## config.mk

```make
export PLATFORM = ihp-sg13g2
export DESIGN_NAME = hazard_scoreboard_unit_flat
export DESIGN_NICKNAME = d
export VERILOG_FILES = /design/src/rtl/hazard_scoreboard_unit_pkg.sv /design/src/rtl/hazard_scoreboard_unit_if.sv /design/src/rtl/hazard_scoreboard_unit_fwd_lane_mux.sv /design/src/rtl/hazard_scoreboard_unit.sv /design/src/flat_wrapper.sv
export SDC_FILE = /design/constraint.sdc
export NUM_CORES = 1
export LEC_CHECK = 0
export BUFFER_PORTS_ARGS = -buffer_cell sg13g2_buf_2
export CORE_UTILIZATION = 46
export DETAILED_ROUTE_END_ITERATION = 8
export PLACE_DENSITY = 0.75
export SLEW_MARGIN = 30
export SYNTH_ARGS = -nofsm -noshare
export SYNTH_HDL_FRONTEND = slang
export SYNTH_HIERARCHICAL = 1
export SYNTH_SLANG_ARGS = --single-unit
```

## constraint.sdc

```tcl
create_clock -name clk -period 3.1 [get_ports clk]
set_input_delay 0.155 -clock clk [delete_from_list [all_inputs] [get_ports clk]]
set_output_delay 0.155 -clock clk [all_outputs]
set_load 0.01 [all_outputs]
```

## src/rtl/hazard_scoreboard_unit_pkg.sv

```systemverilog
// rtl/hazard_scoreboard_unit_pkg.sv - shared constants for the hazard/forwarding unit
package hazard_scoreboard_unit_pkg;

  localparam int FWD_EXE = 0;
  localparam int FWD_MEM = 1;
  localparam int FWD_WB  = 2;

  localparam int DEF_DATA_W  = 32;
  localparam int DEF_REG_AW  = 5;
  localparam int DEF_NUM_SRC = 2;
  localparam int DEF_NUM_FWD = FWD_WB + 1;
  localparam int DEF_CNT_W   = 16;

endpackage

```

## src/rtl/hazard_scoreboard_unit_if.sv

```systemverilog
// rtl/hazard_scoreboard_unit_if.sv - operand, bypass, issue and status bus of the hazard unit
interface hazard_scoreboard_unit_if
  import hazard_scoreboard_unit_pkg::*;
#(
  parameter int DATA_W  = DEF_DATA_W,
  parameter int REG_AW  = DEF_REG_AW,
  parameter int NUM_SRC = DEF_NUM_SRC,
  parameter int NUM_FWD = DEF_NUM_FWD,
  parameter int CNT_W   = DEF_CNT_W
);
  logic [NUM_SRC*REG_AW-1:0] src_addr;
  logic [NUM_SRC-1:0]        src_used;
  logic [NUM_SRC*DATA_W-1:0] src_rdata;
  logic [NUM_FWD-1:0]        fwd_wen;
  logic [NUM_FWD*REG_AW-1:0] fwd_addr;
  logic [NUM_FWD-1:0]        fwd_ready;
  logic [NUM_FWD*DATA_W-1:0] fwd_data;
  logic                      issue_valid;
  logic                      issue_long;
  logic [REG_AW-1:0]         issue_dest;
  logic                      cmpl_valid;
  logic [REG_AW-1:0]         cmpl_dest;
  logic                      flush;
  logic [NUM_SRC*DATA_W-1:0] src_data;
  logic                      stall;
  logic                      sb_busy;
  logic [CNT_W-1:0]          stall_cnt;

  modport master (
    output src_addr, src_used, src_rdata, fwd_wen, fwd_addr, fwd_ready, fwd_data,
           issue_valid, issue_long, issue_dest, cmpl_valid, cmpl_dest, flush,
    input  src_data, stall, sb_busy, stall_cnt
  );

  modport slave (
    input  src_addr, src_used, src_rdata, fwd_wen, fwd_addr, fwd_ready, fwd_data,
           issue_valid, issue_long, issue_dest, cmpl_valid, cmpl_dest, flush,
    output src_data, stall, sb_busy, stall_cnt
  );
endinterface

```

## src/rtl/hazard_scoreboard_unit_fwd_lane_mux.sv

```systemverilog
// rtl/hazard_scoreboard_unit_fwd_lane_mux.sv - per-lane bypass select with youngest-stage priority
module fwd_lane_mux
  import hazard_scoreboard_unit_pkg::*;
#(
  parameter int DATA_W  = DEF_DATA_W,
  parameter int REG_AW  = DEF_REG_AW,
  parameter int NUM_FWD = DEF_NUM_FWD
) (
  input  logic [REG_AW-1:0]         lane_addr,
  input  logic                      lane_used,
  input  logic [DATA_W-1:0]         lane_rdata,
  input  logic [NUM_FWD-1:0]        fwd_wen,
  input  logic [NUM_FWD*REG_AW-1:0] fwd_addr,
  input  logic [NUM_FWD-1:0]        fwd_ready,
  input  logic [NUM_FWD*DATA_W-1:0] fwd_data,
  output logic [DATA_W-1:0]         lane_data,
  output logic                      lane_not_ready
);

  // Scan oldest to youngest so the youngest hit is the last write; its readiness
  // alone decides the lane, since an older stage's value would be stale.
  always_comb begin
    lane_data      = lane_rdata;
    lane_not_ready = 1'b0;
    for (int j = NUM_FWD - 1; j >= 0; j--) begin
      if (lane_used && (lane_addr != '0) && fwd_wen[j] &&
          (fwd_addr[j*REG_AW +: REG_AW] == lane_addr)) begin
        lane_data      = fwd_data[j*DATA_W +: DATA_W];
        lane_not_ready = ~fwd_ready[j];
      end
    end
  end

endmodule

```

## src/rtl/hazard_scoreboard_unit.sv

```systemverilog
// rtl/hazard_scoreboard_unit.sv - DE-stage forwarding, load-use interlock and long-latency scoreboard
module hazard_scoreboard_unit
  import hazard_scoreboard_unit_pkg::*;
#(
  parameter int DATA_W  = DEF_DATA_W,
  parameter int REG_AW  = DEF_REG_AW,
  parameter int NUM_SRC = DEF_NUM_SRC,
  parameter int NUM_FWD = DEF_NUM_FWD,
  parameter int CNT_W   = DEF_CNT_W
) (
  input logic                    clk,
  input logic                    resetn,
  hazard_scoreboard_unit_if.slave bus
);

  localparam int NREG = 2 ** REG_AW;

  logic [NREG-1:0]           pending_q, pending_d;
  logic [CNT_W-1:0]          stall_cnt_q, stall_cnt_d;
  logic [NUM_SRC-1:0]        lane_not_ready;
  logic [NUM_SRC-1:0]        lane_sb_hit;
  logic [NUM_SRC*DATA_W-1:0] lane_data;
  logic                      stall;
  logic                      issue_eff;

  for (genvar gi = 0; gi < NUM_SRC; gi++) begin : g_lane
    fwd_lane_mux #(
      .DATA_W  (DATA_W),
      .REG_AW  (REG_AW),
      .NUM_FWD (NUM_FWD)
    ) u_mux (
      .lane_addr      (bus.src_addr[gi*REG_AW +: REG_AW]),
      .lane_used      (bus.src_used[gi]),
      .lane_rdata     (bus.src_rdata[gi*DATA_W +: DATA_W]),
      .fwd_wen        (bus.fwd_wen),
      .fwd_addr       (bus.fwd_addr),
      .fwd_ready      (bus.fwd_ready),
      .fwd_data       (bus.fwd_data),
      .lane_data      (lane_data[gi*DATA_W +: DATA_W]),
      .lane_not_ready (lane_not_ready[gi])
    );
  end

  // A completion in this very cycle releases the register even though its bit is still set.
  always_comb begin
    logic [REG_AW-1:0] a;
    a           = '0;
    lane_sb_hit = '0;
    for (int i = 0; i < NUM_SRC; i++) begin
      a = bus.src_addr[i*REG_AW +: REG_AW];
      lane_sb_hit[i] = bus.src_used[i] && (a != '0) && pending_q[a] &&
                       !(bus.cmpl_valid && (bus.cmpl_dest == a));
    end
  end

  assign stall     = |(lane_not_ready | lane_sb_hit);
  assign issue_eff = bus.issue_valid && !stall && !bus.flush;

  // Set after clear so a new producer overrides the one completing on the same register.
  always_comb begin
    pending_d = pending_q;
    if (bus.flush) begin
      pending_d = '0;
    end else begin
      if (bus.cmpl_valid) begin
        pending_d[bus.cmpl_dest] = 1'b0;
      end
      if (issue_eff && bus.issue_long && (bus.issue_dest != '0)) begin
        pending_d[bus.issue_dest] = 1'b1;
      end
    end
  end

  always_comb begin
    stall_cnt_d = stall_cnt_q;
    if (stall && (stall_cnt_q != '1)) begin
      stall_cnt_d = stall_cnt_q + CNT_W'(1);
    end
  end

  always_ff @(posedge clk) begin
    if (!resetn) begin
      pending_q   <= '0;
      stall_cnt_q <= '0;
    end else begin
      pending_q   <= pending_d;
      stall_cnt_q <= stall_cnt_d;
    end
  end

  assign bus.src_data  = lane_data;
  assign bus.stall     = stall;
  assign bus.sb_busy   = |pending_q;
  assign bus.stall_cnt = stall_cnt_q;

endmodule

```

## src/flat_wrapper.sv

```systemverilog
// flat-port wrapper written by rule: the top's interface ports become plain ports
module hazard_scoreboard_unit_flat import hazard_scoreboard_unit_pkg::*;
#(
  parameter int DATA_W  = DEF_DATA_W,
  parameter int REG_AW  = DEF_REG_AW,
  parameter int NUM_SRC = DEF_NUM_SRC,
  parameter int NUM_FWD = DEF_NUM_FWD,
  parameter int CNT_W   = DEF_CNT_W
)
  (clk, resetn, bus_src_addr, bus_src_used, bus_src_rdata, bus_fwd_wen, bus_fwd_addr, bus_fwd_ready, bus_fwd_data, bus_issue_valid, bus_issue_long, bus_issue_dest, bus_cmpl_valid, bus_cmpl_dest, bus_flush, bus_src_data, bus_stall, bus_sb_busy, bus_stall_cnt);
  hazard_scoreboard_unit_if #(.DATA_W(DATA_W), .REG_AW(REG_AW), .NUM_SRC(NUM_SRC), .NUM_FWD(NUM_FWD), .CNT_W(CNT_W)) bus_i ();
  input logic clk;
  input logic resetn;
  input wire logic [$bits(bus_i.src_addr)-1:0] bus_src_addr;
  input wire logic [$bits(bus_i.src_used)-1:0] bus_src_used;
  input wire logic [$bits(bus_i.src_rdata)-1:0] bus_src_rdata;
  input wire logic [$bits(bus_i.fwd_wen)-1:0] bus_fwd_wen;
  input wire logic [$bits(bus_i.fwd_addr)-1:0] bus_fwd_addr;
  input wire logic [$bits(bus_i.fwd_ready)-1:0] bus_fwd_ready;
  input wire logic [$bits(bus_i.fwd_data)-1:0] bus_fwd_data;
  input wire logic [$bits(bus_i.issue_valid)-1:0] bus_issue_valid;
  input wire logic [$bits(bus_i.issue_long)-1:0] bus_issue_long;
  input wire logic [$bits(bus_i.issue_dest)-1:0] bus_issue_dest;
  input wire logic [$bits(bus_i.cmpl_valid)-1:0] bus_cmpl_valid;
  input wire logic [$bits(bus_i.cmpl_dest)-1:0] bus_cmpl_dest;
  input wire logic [$bits(bus_i.flush)-1:0] bus_flush;
  output wire logic [$bits(bus_i.src_data)-1:0] bus_src_data;
  output wire logic [$bits(bus_i.stall)-1:0] bus_stall;
  output wire logic [$bits(bus_i.sb_busy)-1:0] bus_sb_busy;
  output wire logic [$bits(bus_i.stall_cnt)-1:0] bus_stall_cnt;
  assign bus_i.src_addr = bus_src_addr;
  assign bus_i.src_used = bus_src_used;
  assign bus_i.src_rdata = bus_src_rdata;
  assign bus_i.fwd_wen = bus_fwd_wen;
  assign bus_i.fwd_addr = bus_fwd_addr;
  assign bus_i.fwd_ready = bus_fwd_ready;
  assign bus_i.fwd_data = bus_fwd_data;
  assign bus_i.issue_valid = bus_issue_valid;
  assign bus_i.issue_long = bus_issue_long;
  assign bus_i.issue_dest = bus_issue_dest;
  assign bus_i.cmpl_valid = bus_cmpl_valid;
  assign bus_i.cmpl_dest = bus_cmpl_dest;
  assign bus_i.flush = bus_flush;
  assign bus_src_data = bus_i.src_data;
  assign bus_stall = bus_i.stall;
  assign bus_sb_busy = bus_i.sb_busy;
  assign bus_stall_cnt = bus_i.stall_cnt;
  hazard_scoreboard_unit #(.DATA_W(DATA_W), .REG_AW(REG_AW), .NUM_SRC(NUM_SRC), .NUM_FWD(NUM_FWD), .CNT_W(CNT_W)) u_core (.clk(clk), .resetn(resetn), .bus(bus_i));
endmodule
```

Word-level counts from Yosys, hierarchy flattened
Cells that the tools add are included.

operators by class
  $add $sub $neg = 1
  magnitude comparators = 6
  equality and inequality tests = 9
  muxes and demuxes = 23
  bitwise logic cells = 8
  reductions and logical operators = 37

operators by type and width
  operator                 count
  $mux W32                 9
  $eq A5 B5 Y1             8
  $and A32 B32 Y32         1
  $not A32 Y32             1
  $or A32 B32 Y32          1
  $reduce_or A32 Y1        1
  $logic_and A1 B1 Y1      27
  $lt A5 B6 Y1 const B     4
  $add A16 B1 Y16 const B  1
  $ne A16 B16 Y1 const B   1
  $reduce_bool A5 Y1       3
  $bmux W1 S5              2
  $demux W1 S5             2
  $ge A5 B1 Y1 const B     2
  $mux W1                  10
  $logic_not A1 Y1         4
  $not A1 Y1               4
  $reduce_or A2 Y1         2
  $or A2 B2 Y2             1

storage, ports and cells
  flip-flop bits (word level) = 48
  bits of input ports = 209
  output and inout port bits = 82

Depth between registers and ports, before layout
  word-level depth = 15
  gate-level depth with buffers = 15
  depth with buffers taken out = 11

By module
The synthesis kept the hierarchy.

modules (own cells, without submodules)
  module                  instances  cells each  area each (um^2)  sequential area each (um^2)
  hazard_scoreboard_unit  1          395         6134.4            2351.5
  fwd_lane_mux            2          226         2516.5            0.0

Worst setup path before layout
No wires, ideal clock.

  kind = input to register
  from = in bus_src_addr[1]
  to = reg u_core.pending_q[31]
  setup time = 0.132 ns
  arrival time = 1.739 ns
  path slack = 1.229 ns
  cell stages on the path = 14
  path buffers = 4
  cells stage by stage = xor2_1 > nor4_2 > and4_1 > buf_2 > buf_2 > a22oi_1 > nor3_1 > and4_1 > a22oi_1 > a21oi_2 > buf_8 > nand4_1 > buf_4 > o21ai_1

on the way
  cells in the longest elaborated chain, start to end = 15

RTL lines
  item                                RTL line                                   source
  start: declaration                  flat_wrapper.sv:14                         input wire logic [$bits(bus_i.src_addr)-1:0] bus_src_addr;
  $reduce_bool A5 Y1                  hazard_scoreboard_unit_fwd_lane_mux.sv:26  if (lane_used && (lane_addr != '0) && fwd_wen[j] &&
  $logic_and A1 B1 Y1 (3 in a row)    hazard_scoreboard_unit_fwd_lane_mux.sv:26
  $mux W1 (2 in a row)                hazard_scoreboard_unit_fwd_lane_mux.sv:26
  $mux W1 *                           hazard_scoreboard_unit_fwd_lane_mux.sv:26
  named net u_core.lane_not_ready[0]  hazard_scoreboard_unit.sv:20               logic [NUM_SRC-1:0] lane_not_ready;
  $or A2 B2 Y2 *                      hazard_scoreboard_unit.sv:56               assign stall = |(lane_not_ready | lane_sb_hit);
  $reduce_or A2 Y1 *                  hazard_scoreboard_unit.sv:56
  $logic_not A1 Y1 *                  hazard_scoreboard_unit.sv:57               assign issue_eff = bus.issue_valid && !stall && !bus.flush;
  $logic_and A1 B1 Y1 * (2 in a row)  hazard_scoreboard_unit.sv:57
  $logic_and A1 B1 Y1 * (2 in a row)  hazard_scoreboard_unit.sv:68               if (issue_eff && bus.issue_long && (bus.issue_dest != '0)) begin
  $mux W32 *                          hazard_scoreboard_unit.sv:68
  end signal: assignment              hazard_scoreboard_unit.sv:86               pending_q <= pending_d;
  end: declaration                    hazard_scoreboard_unit.sv:18               logic [NREG-1:0] pending_q, pending_d;

The timed path passes the listed nets; every way through them passes the cells marked *. The select of a mux whose other input is x is not followed.
A chain may end at the register's enable or synchronous reset.

Worst setup path after layout
  from = in bus_src_addr[1]
  to = out bus_stall

on the way
  cells in the longest elaborated chain, start to end = 9

RTL lines
  item                                RTL line                                   source
  $reduce_bool A5 Y1                  hazard_scoreboard_unit_fwd_lane_mux.sv:26
  $logic_and A1 B1 Y1 (3 in a row)    hazard_scoreboard_unit_fwd_lane_mux.sv:26
  $mux W1 (2 in a row)                hazard_scoreboard_unit_fwd_lane_mux.sv:26
  $mux W1 *                           hazard_scoreboard_unit_fwd_lane_mux.sv:26
  named net u_core.lane_not_ready[0]  hazard_scoreboard_unit.sv:20
  $or A2 B2 Y2 *                      hazard_scoreboard_unit.sv:56
  $reduce_or A2 Y1 *                  hazard_scoreboard_unit.sv:56
  end: declaration                    flat_wrapper.sv:28                         output wire logic [$bits(bus_i.stall)-1:0] bus_stall;

Marks and branches as above.

==> impl_metrics.py <==
metrics = {
    "clock_network": {
        "insertion_delay_ns": 0.17,
        "cts_made_buffers": 9,
        "path_clk_slew_ns": 0.03,
        "cts_buffer_depth": 2,
        "htree_levels": 3,
        "postCtsSetupBuffers": 0,
        "cts-root-buf": "buf_8",
        "cts_tree": "done",
        "cts_hold_buffers": 0,
        "cts_resized": 0,
        "clock-sinks": 48,
    },
    "timing": {
        "whs_ns": 0.267,
        "finalMaxSlewViolations": 0,
        "tightestPinTransition_ns": 0.763,
        "drv_fanout": 0,
        "period_minus_slack_ns": 2.51,
        "rsz0062_at_grt": "no",
        "setup_viol": 0,
        "hold_viol_final": 0,
        "fmax_mhz": 398,
        "finalCritPeriodShare": 0.810,
        "finalSetupTns_ns": 0,
        "setup_slack_ns": 0.588,
        "fin_worst_skew_ns": 0.00475,
        "relSlewSlack": 0.696,
    },
    "global_routing": {
        "grt_overflow": 0,
        "grt_pass1_wl_mm": 52.3,
        "first_global_vias": 7494,
        "grt_util_all_layers": 0.123,
        "grt_max_degree": 9,
        "antenna_found_initial": 0,
    },
    "setup_path": {
        "end_kind": "output port",
        "r2r_cells": 8,
        "r2r_setup_slack_ns": 1.20,
        "required_ns": 2.94,
        "arrival_ns": 2.36,
        "path_class": "primary input to output port",
        "regToRegStartpoint": "u_core/pending_q[7]$_SDFF_PP0_",
        "crit_path_max_fanout": 8,
        "timing.rr.end": "u_core/pending_q[6]$_SDFF_PP0_",
        "cp-start-kind": "primary input",
    },
    "power": {
        "p_leak_nw": 655,
        "vdd.ir_drop.worst_v": 0.00179,
        "power.density_nw_per_um2": 117,
    },
    "layout": {
        "num_antenna_cells": 0,
        "final_cell_area_um2": 13900,
        "area_growth_pct": 24.8,
        "final_cell_mix": "buf_2 (294), o21ai_1 (162), nand2_1 (117)",
        "stdcell_count": 1203,
        "nets": 1414,
        "drive_above_1_share": 0.264,
        "layout_commonest_cell": "buf_2",
        "nFillCells": 1386,
    },
    "placement": {
        "dp_cells": 1194,
        "port-buffer-count": 290,
        "dp_hpwl_mm": 30.4,
        "place_ws_ns": 0.547,
        "placed_cell_area_um2": 13700,
        "gp_routability_congestion": 0.554,
    },
    "worst_hold_path": {
        "min_to": "u_core/bus.stall_cnt[6]$_SDFFE_PN0P_",
        "min_path_type": "primary input to flip-flop",
        "hold_depth": 3,
        "hp-start": "resetn",
    },
    "floorplan": {
        "io-pin-count": 291,
        "fp.coreArea_um2": 23500,
        "dieArea_um2": 36400,
        "nWellTaps": 0,
        "rows": 40,
        "start_util": 0.475,
        "die_x_um": 191,
        "die_y_um": 191,
    },
    "run": {
        "maxCapViolCount": 0,
    },
    "drt": {
        "routed-via-count": 7758,
        "firstDrtPassIters": 5,
        "via_per_inst": 6.45,
        "wl_per_cell_um": 29.7,
        "postRouteWirelength_mm": 35.7,
        "drtIter0Drc": 515,
        "drc": 0,
        "drtAntennaViolNets": 0,
    },
    "logic_synthesis": {
        "synth_cell_type_count": 36,
        "synthCells": 847,
        "ys_ff_latch": 48,
        "synth_area_um2": 11200,
        "syn_avg_cell_area_um2": 13.2,
        "ys_seq_area_frac": 0.211,
        "yosysWarningCount": 6,
    },
    "outcome": {
        "outcome": "finished clean",
    },
}
critical path, cell delays in order:
cell and delay (ns):
buf_2 0.07, buf_1 0.15, xor2_1 0.14, nor4_2 0.18, and4_1 0.29, a22oi_1 0.13
nor3_1 0.12, and4_1 0.17, a22oi_1 0.08, a21oi_2 0.14, buf_1 0.19, buf_1 0.17
buf_1 0.17, inv_1 0.09, buf_2 0.10
how the worst max path moves through the flow:
stage / endpoint / start / cells after the start / slack, ns
finish: bus_stall / bus_src_addr[1] / 15 / 0.59
global route: bus_stall / bus_src_addr[1] / 15 / 0.43
CTS: bus_stall / bus_src_addr[1] / 15 / 0.64
detailed placement: u_core/pending_q[6]$_SDFF_PP0_ / bus_src_addr[1] / 13 / 0.55
global placement: u_core/pending_q[26]$_SDFF_PP0_ / bus_src_addr[1] / 13 / 0.61
floorplan: u_core/pending_q[31]$_SDFF_PP0_ / bus_src_addr[1] / 14 / 1.23
report_power, final:
part | switching [mW] | internal [mW] | total [mW]
registers | 0.00226 | 0.841 | 0.843
clock network | 0.149 | 0.213 | 0.363
logic | 0.225 | 0.201 | 0.426
total | 0.376 | 1.26 | 1.63
sequential cells by signal, summed over array words and instances (netlist names):
signal and count:
u_core/bus.stall_cnt 16, u_core/pending_q 32
routing by layer:
metal   global-route usage  share of wire  wire [um]  vias up
Metal5                   0         0.0012         42        -
Metal4            0.000244          0.042       1520       10
Metal3               0.204           0.47      17000      314
Metal2               0.296           0.48      17200     3596
Metal1                   -              -          -     3838
synthesized netlist by cell type:
| master | instances | area share |
|---|---|---|
| o21ai_1 | 162 | 0.13 |
| nand2_1 | 117 | 0.076 |
| and3_1 | 70 | 0.080 |
| a221oi_1 | 67 | 0.087 |
| dfrbpq_1 | 48 | 0.21 |
| nand3_1 | 46 | 0.037 |
| buf_1 | 34 | 0.022 |
| nor2_1 | 29 | 0.019 |
| buf_2 | 26 | 0.021 |
| xnor2_1 | 22 | 0.029 |
| mux2_1 | 21 | 0.034 |
| buf_8 | 20 | 0.042 |
| inv_1 | 20 | 0.0097 |
| nand4_1 | 20 | 0.019 |
| and2_1 | 17 | 0.014 |
| nor3_1 | 16 | 0.013 |
| xor2_1 | 16 | 0.021 |
| buf_4 | 11 | 0.014 |
| mux4_1 | 11 | 0.038 |
| nor4_1 | 11 | 0.011 |
| and4_1 | 9 | 0.012 |
| nand2b_1 | 9 | 0.0073 |
| a21oi_1 | 7 | 0.0057 |
| nor2b_1 | 6 | 0.0049 |
| nor4_2 | 6 | 0.012 |
| a22oi_1 | 5 | 0.0049 |
| nand3b_1 | 5 | 0.0057 |
| nor2_2 | 3 | 0.0029 |
| or2_1 | 3 | 0.0024 |
| or3_1 | 3 | 0.0034 |
| nand2b_2 | 2 | 0.0026 |
| a21oi_2 | 1 | 0.0013 |
| buf_16 | 1 | 0.0041 |
| inv_2 | 1 | 0.00065 |
| nor3_2 | 1 | 0.0015 |
| tiehi | 1 | 0.00065 |
area by class of cell:
cell class,instances,area [um^2],area share
clock buffer,9,212,0.0152
inverter,21,116,0.00833
multi-input combinational,685,7530,0.540
sequential,48,2350,0.169
tie,48,348,0.0250
timing repair buffer,392,3380,0.242
metrics by stage:
step           total power [mW]   util
6_report                   1.63  0.593
5_1_grt                    1.69  0.593
4_1_cts                    1.63  0.593
3_5_place_dp               1.27  0.584
3_3_place_gp               1.27  0.584
2_1_floorplan              1.08      -
cells by family (layout without fill, tap and decap cells):
logic type             Yosys count  after routing  share of synthesized area
AND/OR/NAND/NOR                373            373                      0.323
AO/OA/AOI/OAI                  242            242                      0.231
buffers and inverters          113            422                      0.114
flip-flops                      48             48                      0.211
XOR/XNOR                        38             38                     0.0494
multiplexers                    32             32                     0.0717
other                            1             48                   0.000650
Note: power is estimated with default switching activity, not from simulation.
